File: src/rtl/video_text_fetch_pkg.sv
`default_nettype none
// ============================================================================
// Module   : video_text_fetch_pkg
// Brief    : Shared types and field positions for the text-mode fetch path.
// Revision : 1.0 - initial release
// ============================================================================
package video_text_fetch_pkg;

    // Default text geometry
    localparam int TEXT_COLS   = 80;
    localparam int TEXT_ROWS   = 30;

    // Memory and pixel widths
    localparam int DISP_ADDR_W = $clog2(TEXT_COLS * TEXT_ROWS);
    localparam int DISP_DATA_W = 16;
    localparam int COLOR_W     = 4;
    localparam int CHAR_BITS   = 8;
    localparam int GLYPH_W     = 8;
    localparam int FONT_ADDR_W = 12;

    // Cell word layout: [15:12] back, [11:8] fore, [7:0] char
    localparam int BACK_LSB    = 12;
    localparam int FORE_LSB    = 8;
    localparam int CHAR_LSB    = 0;

    typedef logic [DISP_ADDR_W-1:0] disp_addr_t;
    typedef logic [DISP_DATA_W-1:0] disp_data_t;
    typedef logic [COLOR_W-1:0]     color_t;

    typedef enum logic [1:0] {
        F_IDLE    = 2'd0,
        F_RD_CELL = 2'd1,
        F_RD_FONT = 2'd2,
        F_LATCH   = 2'd3
    } fetch_state_t;

endpackage
`default_nettype wire

File: src/rtl/video_glyph_shift.sv
`default_nettype none
// ============================================================================
// Module   : video_glyph_shift
// Brief    : Glyph row load/shift register with fore/back select; registered
//            color output. The first pixel of a row is selected straight from
//            the load value so the output trails the cell boundary by 1 cycle.
// Revision : 1.0 - initial release
// ============================================================================
module video_glyph_shift
    import video_text_fetch_pkg::*;
(
    input  logic               clk,
    input  logic               reset,
    input  logic               blank,
    input  logic               load,
    input  logic [GLYPH_W-1:0] load_bits,
    input  color_t             load_fore,
    input  color_t             load_back,
    output color_t             color
);

    logic [GLYPH_W-1:0] shift_bits;
    color_t             fore;
    color_t             back;
    color_t             color_q;

    // Load a glyph row on a cell boundary, otherwise emit one pixel per clock.
    always_ff @(posedge clk) begin
        if (reset || blank) begin
            shift_bits <= '0;
            fore       <= '0;
            back       <= '0;
            color_q    <= '0;
        end else if (load) begin
            shift_bits <= {load_bits[GLYPH_W-2:0], 1'b0};
            fore       <= load_fore;
            back       <= load_back;
            color_q    <= load_bits[GLYPH_W-1] ? load_fore : load_back;
        end else begin
            shift_bits <= {shift_bits[GLYPH_W-2:0], 1'b0};
            color_q    <= shift_bits[GLYPH_W-1] ? fore : back;
        end
    end

    assign color = color_q;

endmodule
`default_nettype wire

File: src/rtl/video_text_fetch.sv
`default_nettype none
// ============================================================================
// Module   : video_text_fetch
// Brief    : Text-mode read path. Walks display memory in raster order, fetches
//            one cell word and one glyph row per 8-pixel character, and feeds
//            the glyph shifter that produces a 4-bit color index per pixel.
// Revision : 1.0 - initial release
// ============================================================================
module video_text_fetch
    import video_text_fetch_pkg::*;
#(
    parameter int COLS   = TEXT_COLS,
    parameter int ROWS   = TEXT_ROWS,
    parameter int FONT_H = 16,
    parameter int CHAR_W = GLYPH_W
) (
    input  logic                   clk,
    input  logic                   reset_i,
    input  logic                   eof_i,
    input  logic                   sol_i,
    input  logic                   vis_i,
    output logic                   rd_en_o,
    output disp_addr_t             rd_addr_o,
    input  disp_data_t             rd_data_i,
    output logic [FONT_ADDR_W-1:0] font_addr_o,
    input  logic [GLYPH_W-1:0]     font_data_i,
    output color_t                 color_o,
    output logic                   pix_valid_o
);

    localparam int              SL_W    = $clog2(FONT_H);
    localparam int              PX_W    = $clog2(CHAR_W);
    localparam logic [SL_W-1:0] SL_LAST = SL_W'(FONT_H - 1);
    localparam logic [PX_W-1:0] PX_LAST = PX_W'(CHAR_W - 1);
    // Column and row counters are 8 bits; they saturate rather than wrap.
    localparam logic [7:0]      COL_END = 8'(COLS);
    localparam logic [7:0]      ROW_END = 8'(ROWS);

    fetch_state_t           state;
    fetch_state_t           state_next;

    logic [SL_W-1:0]        scanline;
    logic [7:0]             text_row;
    disp_addr_t             line_base;
    logic [7:0]             col;
    logic [PX_W-1:0]        px;
    logic                   vis_prev;
    logic                   frame_armed;
    logic                   line_armed;
    logic                   pix_valid;

    logic                   fetch_blank;
    color_t                 cell_fore;
    color_t                 cell_back;
    logic [FONT_ADDR_W-1:0] font_addr_hold;
    logic [FONT_ADDR_W-1:0] font_addr_live;
    logic [GLYPH_W-1:0]     next_bits;
    color_t                 next_fore;
    color_t                 next_back;

    logic                   line_active;
    logic                   pixel_blank;
    logic                   cell_start;
    logic                   fetch_start;
    logic                   cell_readable;

    // After reset nothing is shown until an eof has been seen and then a sol.
    assign line_active    = vis_i && line_armed;
    assign pixel_blank    = !line_active;
    assign cell_start     = line_active && (px == '0);
    assign fetch_start    = (sol_i && (frame_armed || eof_i)) || cell_start;
    assign cell_readable  = (col < COL_END) && (text_row < ROW_END);
    assign font_addr_live = {(fetch_blank ? 8'h00 : rd_data_i[CHAR_LSB +: CHAR_BITS]), scanline};
    assign rd_addr_o      = line_base + disp_addr_t'(col);
    assign pix_valid_o    = pix_valid;

    // Fetch FSM state register.
    always_ff @(posedge clk) begin
        if (reset_i) begin
            state <= F_IDLE;
        end else begin
            state <= state_next;
        end
    end

    // Fetch FSM sequencing plus the RAM strobe and font address it drives.
    always_comb begin
        state_next  = state;
        rd_en_o     = 1'b0;
        font_addr_o = font_addr_hold;
        case (state)
            F_IDLE: begin
                if (fetch_start) begin
                    state_next = F_RD_CELL;
                end
            end
            F_RD_CELL: begin
                rd_en_o    = cell_readable;
                state_next = F_RD_FONT;
            end
            F_RD_FONT: begin
                font_addr_o = font_addr_live;
                state_next  = F_LATCH;
            end
            F_LATCH: begin
                state_next = F_IDLE;
            end
            default: begin
                state_next = F_IDLE;
            end
        endcase
    end

    // Cell capture and staging of the next cell for the glyph shifter.
    always_ff @(posedge clk) begin
        if (reset_i) begin
            col            <= '0;
            fetch_blank    <= 1'b0;
            cell_fore      <= '0;
            cell_back      <= '0;
            font_addr_hold <= '0;
            next_bits      <= '0;
            next_fore      <= '0;
            next_back      <= '0;
        end else begin
            case (state)
                F_RD_CELL: begin
                    fetch_blank <= !cell_readable;
                end
                F_RD_FONT: begin
                    cell_fore      <= fetch_blank ? '0 : rd_data_i[FORE_LSB +: COLOR_W];
                    cell_back      <= fetch_blank ? '0 : rd_data_i[BACK_LSB +: COLOR_W];
                    font_addr_hold <= font_addr_live;
                end
                F_LATCH: begin
                    next_bits <= fetch_blank ? '0 : font_data_i;
                    next_fore <= cell_fore;
                    next_back <= cell_back;
                    if (col != '1) begin
                        col <= col + 8'd1;
                    end
                end
                default: begin
                end
            endcase
            if (sol_i) begin
                col <= '0;
            end
        end
    end

    // Frame position: eof clears it (taking priority), the end of each line advances it.
    always_ff @(posedge clk) begin
        if (reset_i) begin
            scanline    <= '0;
            text_row    <= '0;
            line_base   <= '0;
            frame_armed <= 1'b0;
            line_armed  <= 1'b0;
        end else begin
            if (eof_i) begin
                scanline    <= '0;
                text_row    <= '0;
                line_base   <= '0;
                frame_armed <= 1'b1;
            end else if (vis_prev && !vis_i) begin
                if (scanline == SL_LAST) begin
                    scanline  <= '0;
                    line_base <= line_base + disp_addr_t'(COLS);
                    if (text_row != '1) begin
                        text_row <= text_row + 8'd1;
                    end
                end else begin
                    scanline <= scanline + SL_W'(1);
                end
            end
            if (sol_i) begin
                line_armed <= frame_armed || eof_i;
            end
        end
    end

    // Pixel counter within a cell and one-cycle valid alignment.
    always_ff @(posedge clk) begin
        if (reset_i) begin
            px        <= '0;
            vis_prev  <= 1'b0;
            pix_valid <= 1'b0;
        end else begin
            vis_prev  <= vis_i;
            pix_valid <= line_active;
            if (!line_active || (px == PX_LAST)) begin
                px <= '0;
            end else begin
                px <= px + PX_W'(1);
            end
        end
    end

    video_glyph_shift u_glyph (
        .clk       (clk),
        .reset     (reset_i),
        .blank     (pixel_blank),
        .load      (cell_start),
        .load_bits (next_bits),
        .load_fore (next_fore),
        .load_back (next_back),
        .color     (color_o)
    );

endmodule
`default_nettype wire

File: config.mk
export PLATFORM = ihp-sg13g2
export DESIGN_NAME = video_text_fetch
export DESIGN_NICKNAME = d
export VERILOG_FILES = /design/src/rtl/video_text_fetch_pkg.sv /design/src/rtl/video_glyph_shift.sv /design/src/rtl/video_text_fetch.sv
export SDC_FILE = /design/constraint.sdc
export NUM_CORES = 1
export LEC_CHECK = 0
export ABC_AREA = 1
export ABC_CLOCK_PERIOD_IN_PS = 1200
export BUFFER_PORTS_ARGS = -buffer_cell sg13g2_buf_4
export CAP_MARGIN = 20
export CORE_UTILIZATION = 57
export CTS_CLUSTER_DIAMETER = 50
export CTS_CLUSTER_SIZE = 5
export DETAILED_ROUTE_END_ITERATION = 16
export HOLD_SLACK_MARGIN = 0.03
export PLACE_DENSITY = 0.81
export SLEW_MARGIN = 20
export SYNTH_ARGS = -nofsm -noshare
export SYNTH_HDL_FRONTEND = slang
export SYNTH_SLANG_ARGS = --single-unit
File: constraint.sdc
create_clock -name clk -period 1.2 [get_ports clk]
set_input_delay 0.12 -clock clk [delete_from_list [all_inputs] [get_ports clk]]
set_output_delay 0.12 -clock clk [all_outputs]
set_load 0.05 [all_outputs]
==> results by group, run 1 <==
Run status
  • Status: finished, violations left
  • Failing checks: max-fanout violations, negative setup slack

Global routing
  • Total gr overflow: 0
  • Vias in the first global route: 3931
  • Largest net degree at the start of global routing: 17
  • First-pass GRT wire length: 25900 µm
  • Gr usage total: 0.0973
  • Initial antenna violation count: 0

Setup path
  • FF-to-FF path depth: 11
  • Maximum net fanout on the critical path: 2
  • CP required: 1080 ps
  • CP max stage cell: dfrbpq_2
  • Critical Path, Cell by Cell: nand2_2, o21ai_1, nand2_1, nand3_1, nand3_1, nor2b_2, nand3_1, nand2_2, buf_8
  • Most used cell along the critical path: nand3_1
  • Crit path kind: reg2out
  • FF-to-FF setup slack: 10 ps
  • R2r startpoint: text_row[0]
  • CP Launch Type: register
  • Critical Path Sink Type: output port
  • Crit-path max cell delay: 190 ps
  • Reg2reg end: text_row[0]
  • Data arrival time of the critical path: 1390 ps

Routing
  • Vias: 4298
  • Initial drt markers: 242
  • DRC viols: 0
  • TritonRoute pass-1 iters: 5
  • DR vias/cell: 5.66
  • Drt total wl: 18300 µm
  • Routed length per instance: 24.0 µm
  • Detail Route Antenna Nets: 0

Floorplanning
  • Row count: 30
  • Die Wd: 152 µm
  • Ports: 59
  • DIE AREA: 23300 µm²
  • Die Ht: 152 µm
  • Tap Count: 0
  • Starting Density: 0.592
  • Total core area: 13300 µm²

Synthesis
  • Syn Area/Cell: 15.9 µm²
  • Yosys top cell area share: 0.579
  • Cell with the most instances after synthesis: dfrbpq_1
  • Post-Syn Area: 7870 µm²
  • Combinational family with the most area after synthesis: simple AND/OR/NAND/NOR gates
  • Main synth FF type: dfrbpq_1
  • Synth unique cells: 24
  • Synth warn: 1
  • Compound-Gate Fraction of Synth Area: 0.132
  • Simple-Gate Fraction of Synth Area: 0.194
  • Synth Register Bits: 93
  • Commonest cells in the netlist: 93 x dfrbpq_1, 88 x nand2_1, 66 x inv_1
  • Synth area leaders: dfrbpq_1 58%, nand2_1 8.1%, a21oi_1 7.0%
  • Post-synthesis sequential area ratio: 0.579
  • Post-synthesis xor/xnor area fraction: 0.0203
  • Mux share of post-synthesis cell area: 0.00923
  • Mapped Cells: 495
  • Synth area leader: dfrbpq_1

STA
  • Hold Slack: 45.2 ps
  • Max-slew violation count: 0
  • Min Tclk post-route: 1510 ps
  • Peak Freq: 0.660 GHz
  • Period utilization: 1.26
  • Final Setup Violations: 18
  • Final hold vios: 0
  • Slew @ Worst Pin: 240 ps
  • Skew final: 10.0 ps
  • Max-fanout violation count: 1
  • Max_slew headroom: 0.904
  • RSZ-0062 raised after global routing: yes
  • Setup ws final: -314 ps
  • Setup TNS: -1840 ps

Clock tree
  • CTS tree: built
  • H-tree levels: 4
  • CTS max path bufs: 2
  • Clock-pin transition on the worst setup and hold timing paths: 40 ps
  • Clk sinks: 93
  • Skew-Pair Late Insertion Delay: 340 ps
  • Root Buffer: buf_4
  • CTS Buf Count: 17

Power
  • Combinational Power Share: 0.095
  • Switching Share: 0.181
  • Worst vdd ir: 15.3 mV
  • Sw power: 1.27 mW
  • Pint: 5.76 mW
  • Clk pwr share: 0.283
  • Reg power frac: 0.623
  • Power Dens Cells: 629 nW/µm²
  • P_leak: 230 nW

Layout
  • Fin util: 0.843
  • Area growth, synth to finish: 42.3%
  • Ant diodes: 0
  • Fillers: 439
  • Layout cell share with drive strength beyond 1: 0.217
  • Nets: 776

Min path
  • Min-delay src: sol_i
  • Worst hold path type: in2reg
  • Hold EP: col[6]
  • Hold Crit Depth: 4

Placed design
  • Post-DP HPWL: 10700 µm
  • PortBufs: 58
  • Gpl congestion: 0.499

Job
  • MaxCap Viol Count: 0
-- worst max-delay path by stage --
stage,from,endpoint,slack (ps),cells after the start
3_3_place_gp,col[5],rd_addr_o[10],60,8
5_1_grt,line_base[4],rd_addr_o[11],-410,9
2_1_floorplan,col[4],rd_addr_o[10],-1,7
3_5_place_dp,text_row[2],text_row[1],-20,10
6_report,line_base[4],rd_addr_o[11],-310,9
4_1_cts,col[4],rd_addr_o[10],-280,8
-- layout by cell type (no fill, tap or decap), drive strengths merged --
| cell | netlist | final |
|---|---|---|
| buf | 17 | 165 |
| tiehi | 1 | 93 |
| dfrbpq | 93 | 93 |
| nand2 | 91 | 91 |
| inv | 68 | 71 |
| a21oi | 61 | 61 |
| o21ai | 44 | 44 |
| nor2 | 41 | 41 |
| dlygate4sd3 | 0 | 22 |
| nor3 | 22 | 22 |
| nand3 | 17 | 17 |
| nor2b | 9 | 9 |
| xnor2 | 8 | 8 |
| a22oi | 8 | 8 |
| mux2 | 4 | 4 |
| xor2 | 3 | 3 |
| nor4 | 3 | 3 |
| nand4 | 2 | 2 |
| and3 | 2 | 2 |
| and4 | 1 | 1 |
-- critical path, delay by kind of cell (launching register included) --
| family | cells | cell delay [ps] |
|---|---|---|
| buffers and inverters | 1 | 90 |
| AOI/OAI and AO/OA | 1 | 120 |
| DFF | 1 | 190 |
| and+or+nand+nor | 7 | 640 |
-- cell families (layout without fill, tap and decap cells) --
| kind of cell | Yosys count | in the layout |
|---|---|---|
| compound gates | 113 | 113 |
| xor+xnor | 11 | 11 |
| buf+inv | 85 | 258 |
| flops | 93 | 93 |
| mux | 4 | 4 |
| other cells | 1 | 93 |
| simple gates | 188 | 188 |
-- sequential cells by signal, summed over array words and instances (netlist names), 2 cells and up --
name / count
cell_back: 4
cell_fore: 4
col: 8
font_addr_hold: 12
line_base: 8
next_back: 4
next_bits: 8
next_fore: 4
px: 3
scanline: 4
state: 2
text_row: 8
u_glyph.back: 4
u_glyph.color: 4
u_glyph.fore: 4
u_glyph.shift_bits: 7
-- what timing repair did --
action	CTS	global route
hold buffers	22	0
endpoints found under the setup margin	25	37
resized for setup	51	44
pin swaps	9	23
endpoints found under the hold margin	24	0
setup buffers	31	33
-- layout make-up --
cell class	count	area, µm²	area share
inverter	68	394	0.0352
clock inverter	3	16.3	0.00146
clock buffer	29	479	0.0428
tie	93	675	0.0603
multi-input combinational	316	3000	0.268
timing repair buffer	158	2050	0.183
sequential	93	4570	0.409
-- power groups by stage --
stage	logic, mW	registers, mW	clock network (mW)
2_1_floorplan	0.267	4.41	0
3_3_place_gp	0.426	4.41	0
3_5_place_dp	0.439	4.42	0
4_1_cts	0.572	4.37	1.96
5_1_grt	0.717	4.38	2.12
6_report	0.668	4.38	1.99
-- metrics by stage --
step	instances	cell area [µm²]	power, mW	setup WS [ps]
floorplan	587	8540	4.68	-1.20
global placement	655	9470	4.84	60.0
detailed placement	655	9470	4.85	-24.0
CTS	737	10800	6.91	-276
global route	760	11200	7.21	-410
finish	760	11200	7.04	-314
-- per-layer routing --
layer | track usage | wire length (µm) | up-vias
Metal1 | - | - | 2103
Metal2 | 0.292 | 10500 | 1973
Metal3 | 0.114 | 6190 | 222
Metal4 | 0.00687 | 1550 | 0
Metal5 | 0 | 0 | -
Power figures use the tool's default switching activity.
==> inputs of run 2 (changes only) <==
--- a/config.mk
+++ b/config.mk
@@ -9,12 +9,12 @@
 export ABC_CLOCK_PERIOD_IN_PS = 1200
 export BUFFER_PORTS_ARGS = -buffer_cell sg13g2_buf_4
 export CAP_MARGIN = 20
-export CORE_UTILIZATION = 57
+export CORE_UTILIZATION = 45
 export CTS_CLUSTER_DIAMETER = 50
 export CTS_CLUSTER_SIZE = 5
 export DETAILED_ROUTE_END_ITERATION = 16
 export HOLD_SLACK_MARGIN = 0.03
-export PLACE_DENSITY = 0.81
+export PLACE_DENSITY = 0.66
 export SLEW_MARGIN = 20
 export SYNTH_ARGS = -nofsm -noshare
 export SYNTH_HDL_FRONTEND = slang
==> results by group, run 2 (synthesis gave the netlist of run 1 again) <==
Placed design
  • Dpl cells: 662 (+1.1%)
  • Post-DP HPWL: 10500 µm (-1.1%)
  • Pre-CTS WS: 16.4 ps (+40.4 ps)
  • Post-Place Cell Area: 9530 µm² (+0.63%)
  • PortBufs: 58 (unchanged)
  • Gpl congestion: 0.469 (-6.0%)

Layout
  • Most frequent cells in the layout: 93 x tiehi, 84 x dfrbpq_1, 72 x buf_1
  • Area growth, synth to finish: 42.0%
  • Most common cell after layout, fill and taps aside: tiehi
  • Ant diodes: 0 (unchanged)
  • Largest Register: font_addr_hold
  • Largest register FFs: 12 (unchanged)
  • Post-route cell area: 11200 µm² (-0.21%)
  • Nets: 773 (-0.39%)
  • Layout cell share with drive strength beyond 1: 0.213 (-0.00414)
  • Non-filler cells, final: 756 (-0.53%)

Global routing
  • Total gr overflow: 0 (unchanged)
  • Gr usage total: 0.0687 (-0.0286)
  • First-pass GRT wire length: 22300 µm (-14%)
  • Largest net degree at the start of global routing: 17 (unchanged)
  • Vias in the first global route: 3667 (-6.7%)
  • Initial antenna violation count: 0 (unchanged)

Power
  • Worst vdd ir: 5.83 mV (-62%)
  • P_leak: 433 nW (+88%)
  • Power Dens Cells: 617 nW/µm² (-1.9%)

Setup path
  • CP Launch Type: register
  • CP bufs+invs: 5 (+4)
  • Critical Path Sink Type: output port
  • Maximum net fanout on the critical path: 3 (+1)
  • CP required: 1080 ps (about the same)
  • Most used cell along the critical path: buf_1
  • Crit-path max cell delay: 190 ps (about the same)
  • Data arrival time of the critical path: 1350 ps (-40 ps)
  • CP max stage cell: dfrbpq_2
  • Delay-heaviest family, CP: buffers and inverters
  • Critical Path, Cell by Cell: nand2_1, o21ai_1, nand2_1, buf_1, buf_1, buf_1, buf_1, nand2_1, xnor2_1, buf_4
  • FF-to-FF setup slack: 0 ps (about the same)
  • Crit path kind: reg2out

STA
  • Period utilization: 1.22 (-0.0402)
  • Setup TNS: -1250 ps (+582 ps)
  • Slew @ Worst Pin: 241 ps (+1.02 ps)
  • Max-slew violation count: 0 (unchanged)
  • Skew final: 6.04 ps (-3.97 ps)
  • Min Tclk post-route: 1470 ps (-48.3 ps)
  • Max-fanout violation count: 1 (unchanged)
  • Setup ws final: -266 ps (+48.3 ps)
  • Max_slew headroom: 0.904 (about the same)
  • RSZ-0062 raised after global routing: yes
  • Final hold vios: 0 (unchanged)
  • Hold Slack: 66.3 ps (+21.0 ps)
  • Final Setup Violations: 9 (-9)
  • Peak Freq: 0.682 GHz (+3.3%)

Run status
  • Failing checks: max-fanout violations, negative setup slack
  • Status: finished, violations left

Floorplanning
  • Starting Density: 0.465 (-0.127)
  • Row count: 34 (+13%)
  • Total core area: 16900 µm² (+27%)
  • Tap Count: 0 (unchanged)
  • DIE AREA: 28000 µm² (+20%)
  • Ports: 59 (unchanged)
  • Die Wd: 167 µm (+9.7%)
  • Die Ht: 167 µm (+9.7%)

Clock tree
  • Clock-pin transition on the worst setup and hold timing paths: 40 ps (about the same)
  • Root Buffer: buf_4
  • Skew-Pair Late Insertion Delay: 340 ps (about the same)
  • Clk sinks: 93 (unchanged)
  • CTS tree: built
  • CTS max path bufs: 2 (unchanged)
  • H-tree levels: 4 (unchanged)
  • CTS Buf Count: 17 (unchanged)

Routing
  • Detail Route Antenna Nets: 0 (unchanged)
  • Routed length per instance: 19.2 µm (-20%)
  • Vias: 3763 (-12%)
  • DR vias/cell: 4.98 (-12%)
  • Drt total wl: 14500 µm (-20%)
  • DRC viols: 0 (unchanged)
  • Initial drt markers: 204 (-16%)
  • TritonRoute pass-1 iters: 4 (-1)

Min path
  • Worst hold path type: in2reg

Job
  • MaxCap Viol Count: 0 (unchanged)
[run 2: changes by cell type in the layout (fill, tap and decap cells not counted), moves of 2 or more]
cell     before  now
buf_4        40   43
nor2_2        6    4
inv_4         4    2
a21oi_2       2    6
nor3_2        4    2
a21oi_1      59   55
nor2_1       35   37
inv_2         1    3
nor3_1       18   20
buf_2        13    5
buf_8        38   40
[run 2: repair_timing]
action	CTS	global route
setup buffers	29	24
gates cloned	0	0
hold buffers	23	0
pin swaps	8	20
endpoints found under the setup margin	19	48
gates resized for setup	29	71
endpoints found under the hold margin	26	0
[run 2: worst paths after layout]
kind,end,start,cells after the start
worst min-delay path,font_addr_hold[4],rd_data_i[0],4
worst max register to register,text_row[1],vis_prev,12
worst max-delay path,rd_addr_o[7],line_base[5],10
worst min register to register,px[0],px[0],1
[run 2: per-layer routing]
layer / wire length (µm) / up-vias / track usage
Metal1: - / 2107 / -
Metal2: 9040 / 1604 / 0.192
Metal3: 5250 / 50 / 0.0943
Metal4: 233 / 2 / 0.000652
Metal5: 9 / - / 0
[run 2: cell type report]
| class | instances | area, µm² |
|---|---|---|
| Multi-Input combinational cell | 316 | 2990 |
| Fill cell | 849 | 5740 |
| Inverter | 68 | 399 |
| Timing Repair Buffer | 155 | 2040 |
| Clock buffer | 28 | 472 |
| Tie cell | 93 | 675 |
| Clock inverter | 3 | 16.3 |
| Sequential cell | 93 | 4570 |
[run 2: worst reg2reg max path, stage by stage, from the launching register on]
cell,delay (ps)
dfrbpq_1,180
nor2b_2,110
nand3_1,120
nor2b_2,100
nand2_2,110
buf_8,110
inv_8,30
nand2_2,50
nand2_2,80
inv_4,50
nor2b_2,50
nor2_1,40
nor2_1,60
[run 2: stage by stage]
stage               total power, mW  utilization
floorplan                      4.68            -
global placement               4.85        0.564
detailed placement             4.86        0.564
CTS                            6.89        0.632
global route                   7.12        0.661
finish                         6.89        0.661
[run 2: power by group]
| part | switching (mW) | total [mW] | internal [mW] |
|---|---|---|---|
| clock network | 0.788 | 1.90 | 1.12 |
| registers | 0.0347 | 4.38 | 4.34 |
| logic | 0.328 | 0.612 | 0.284 |
| total | 1.15 | 6.89 | 5.74 |
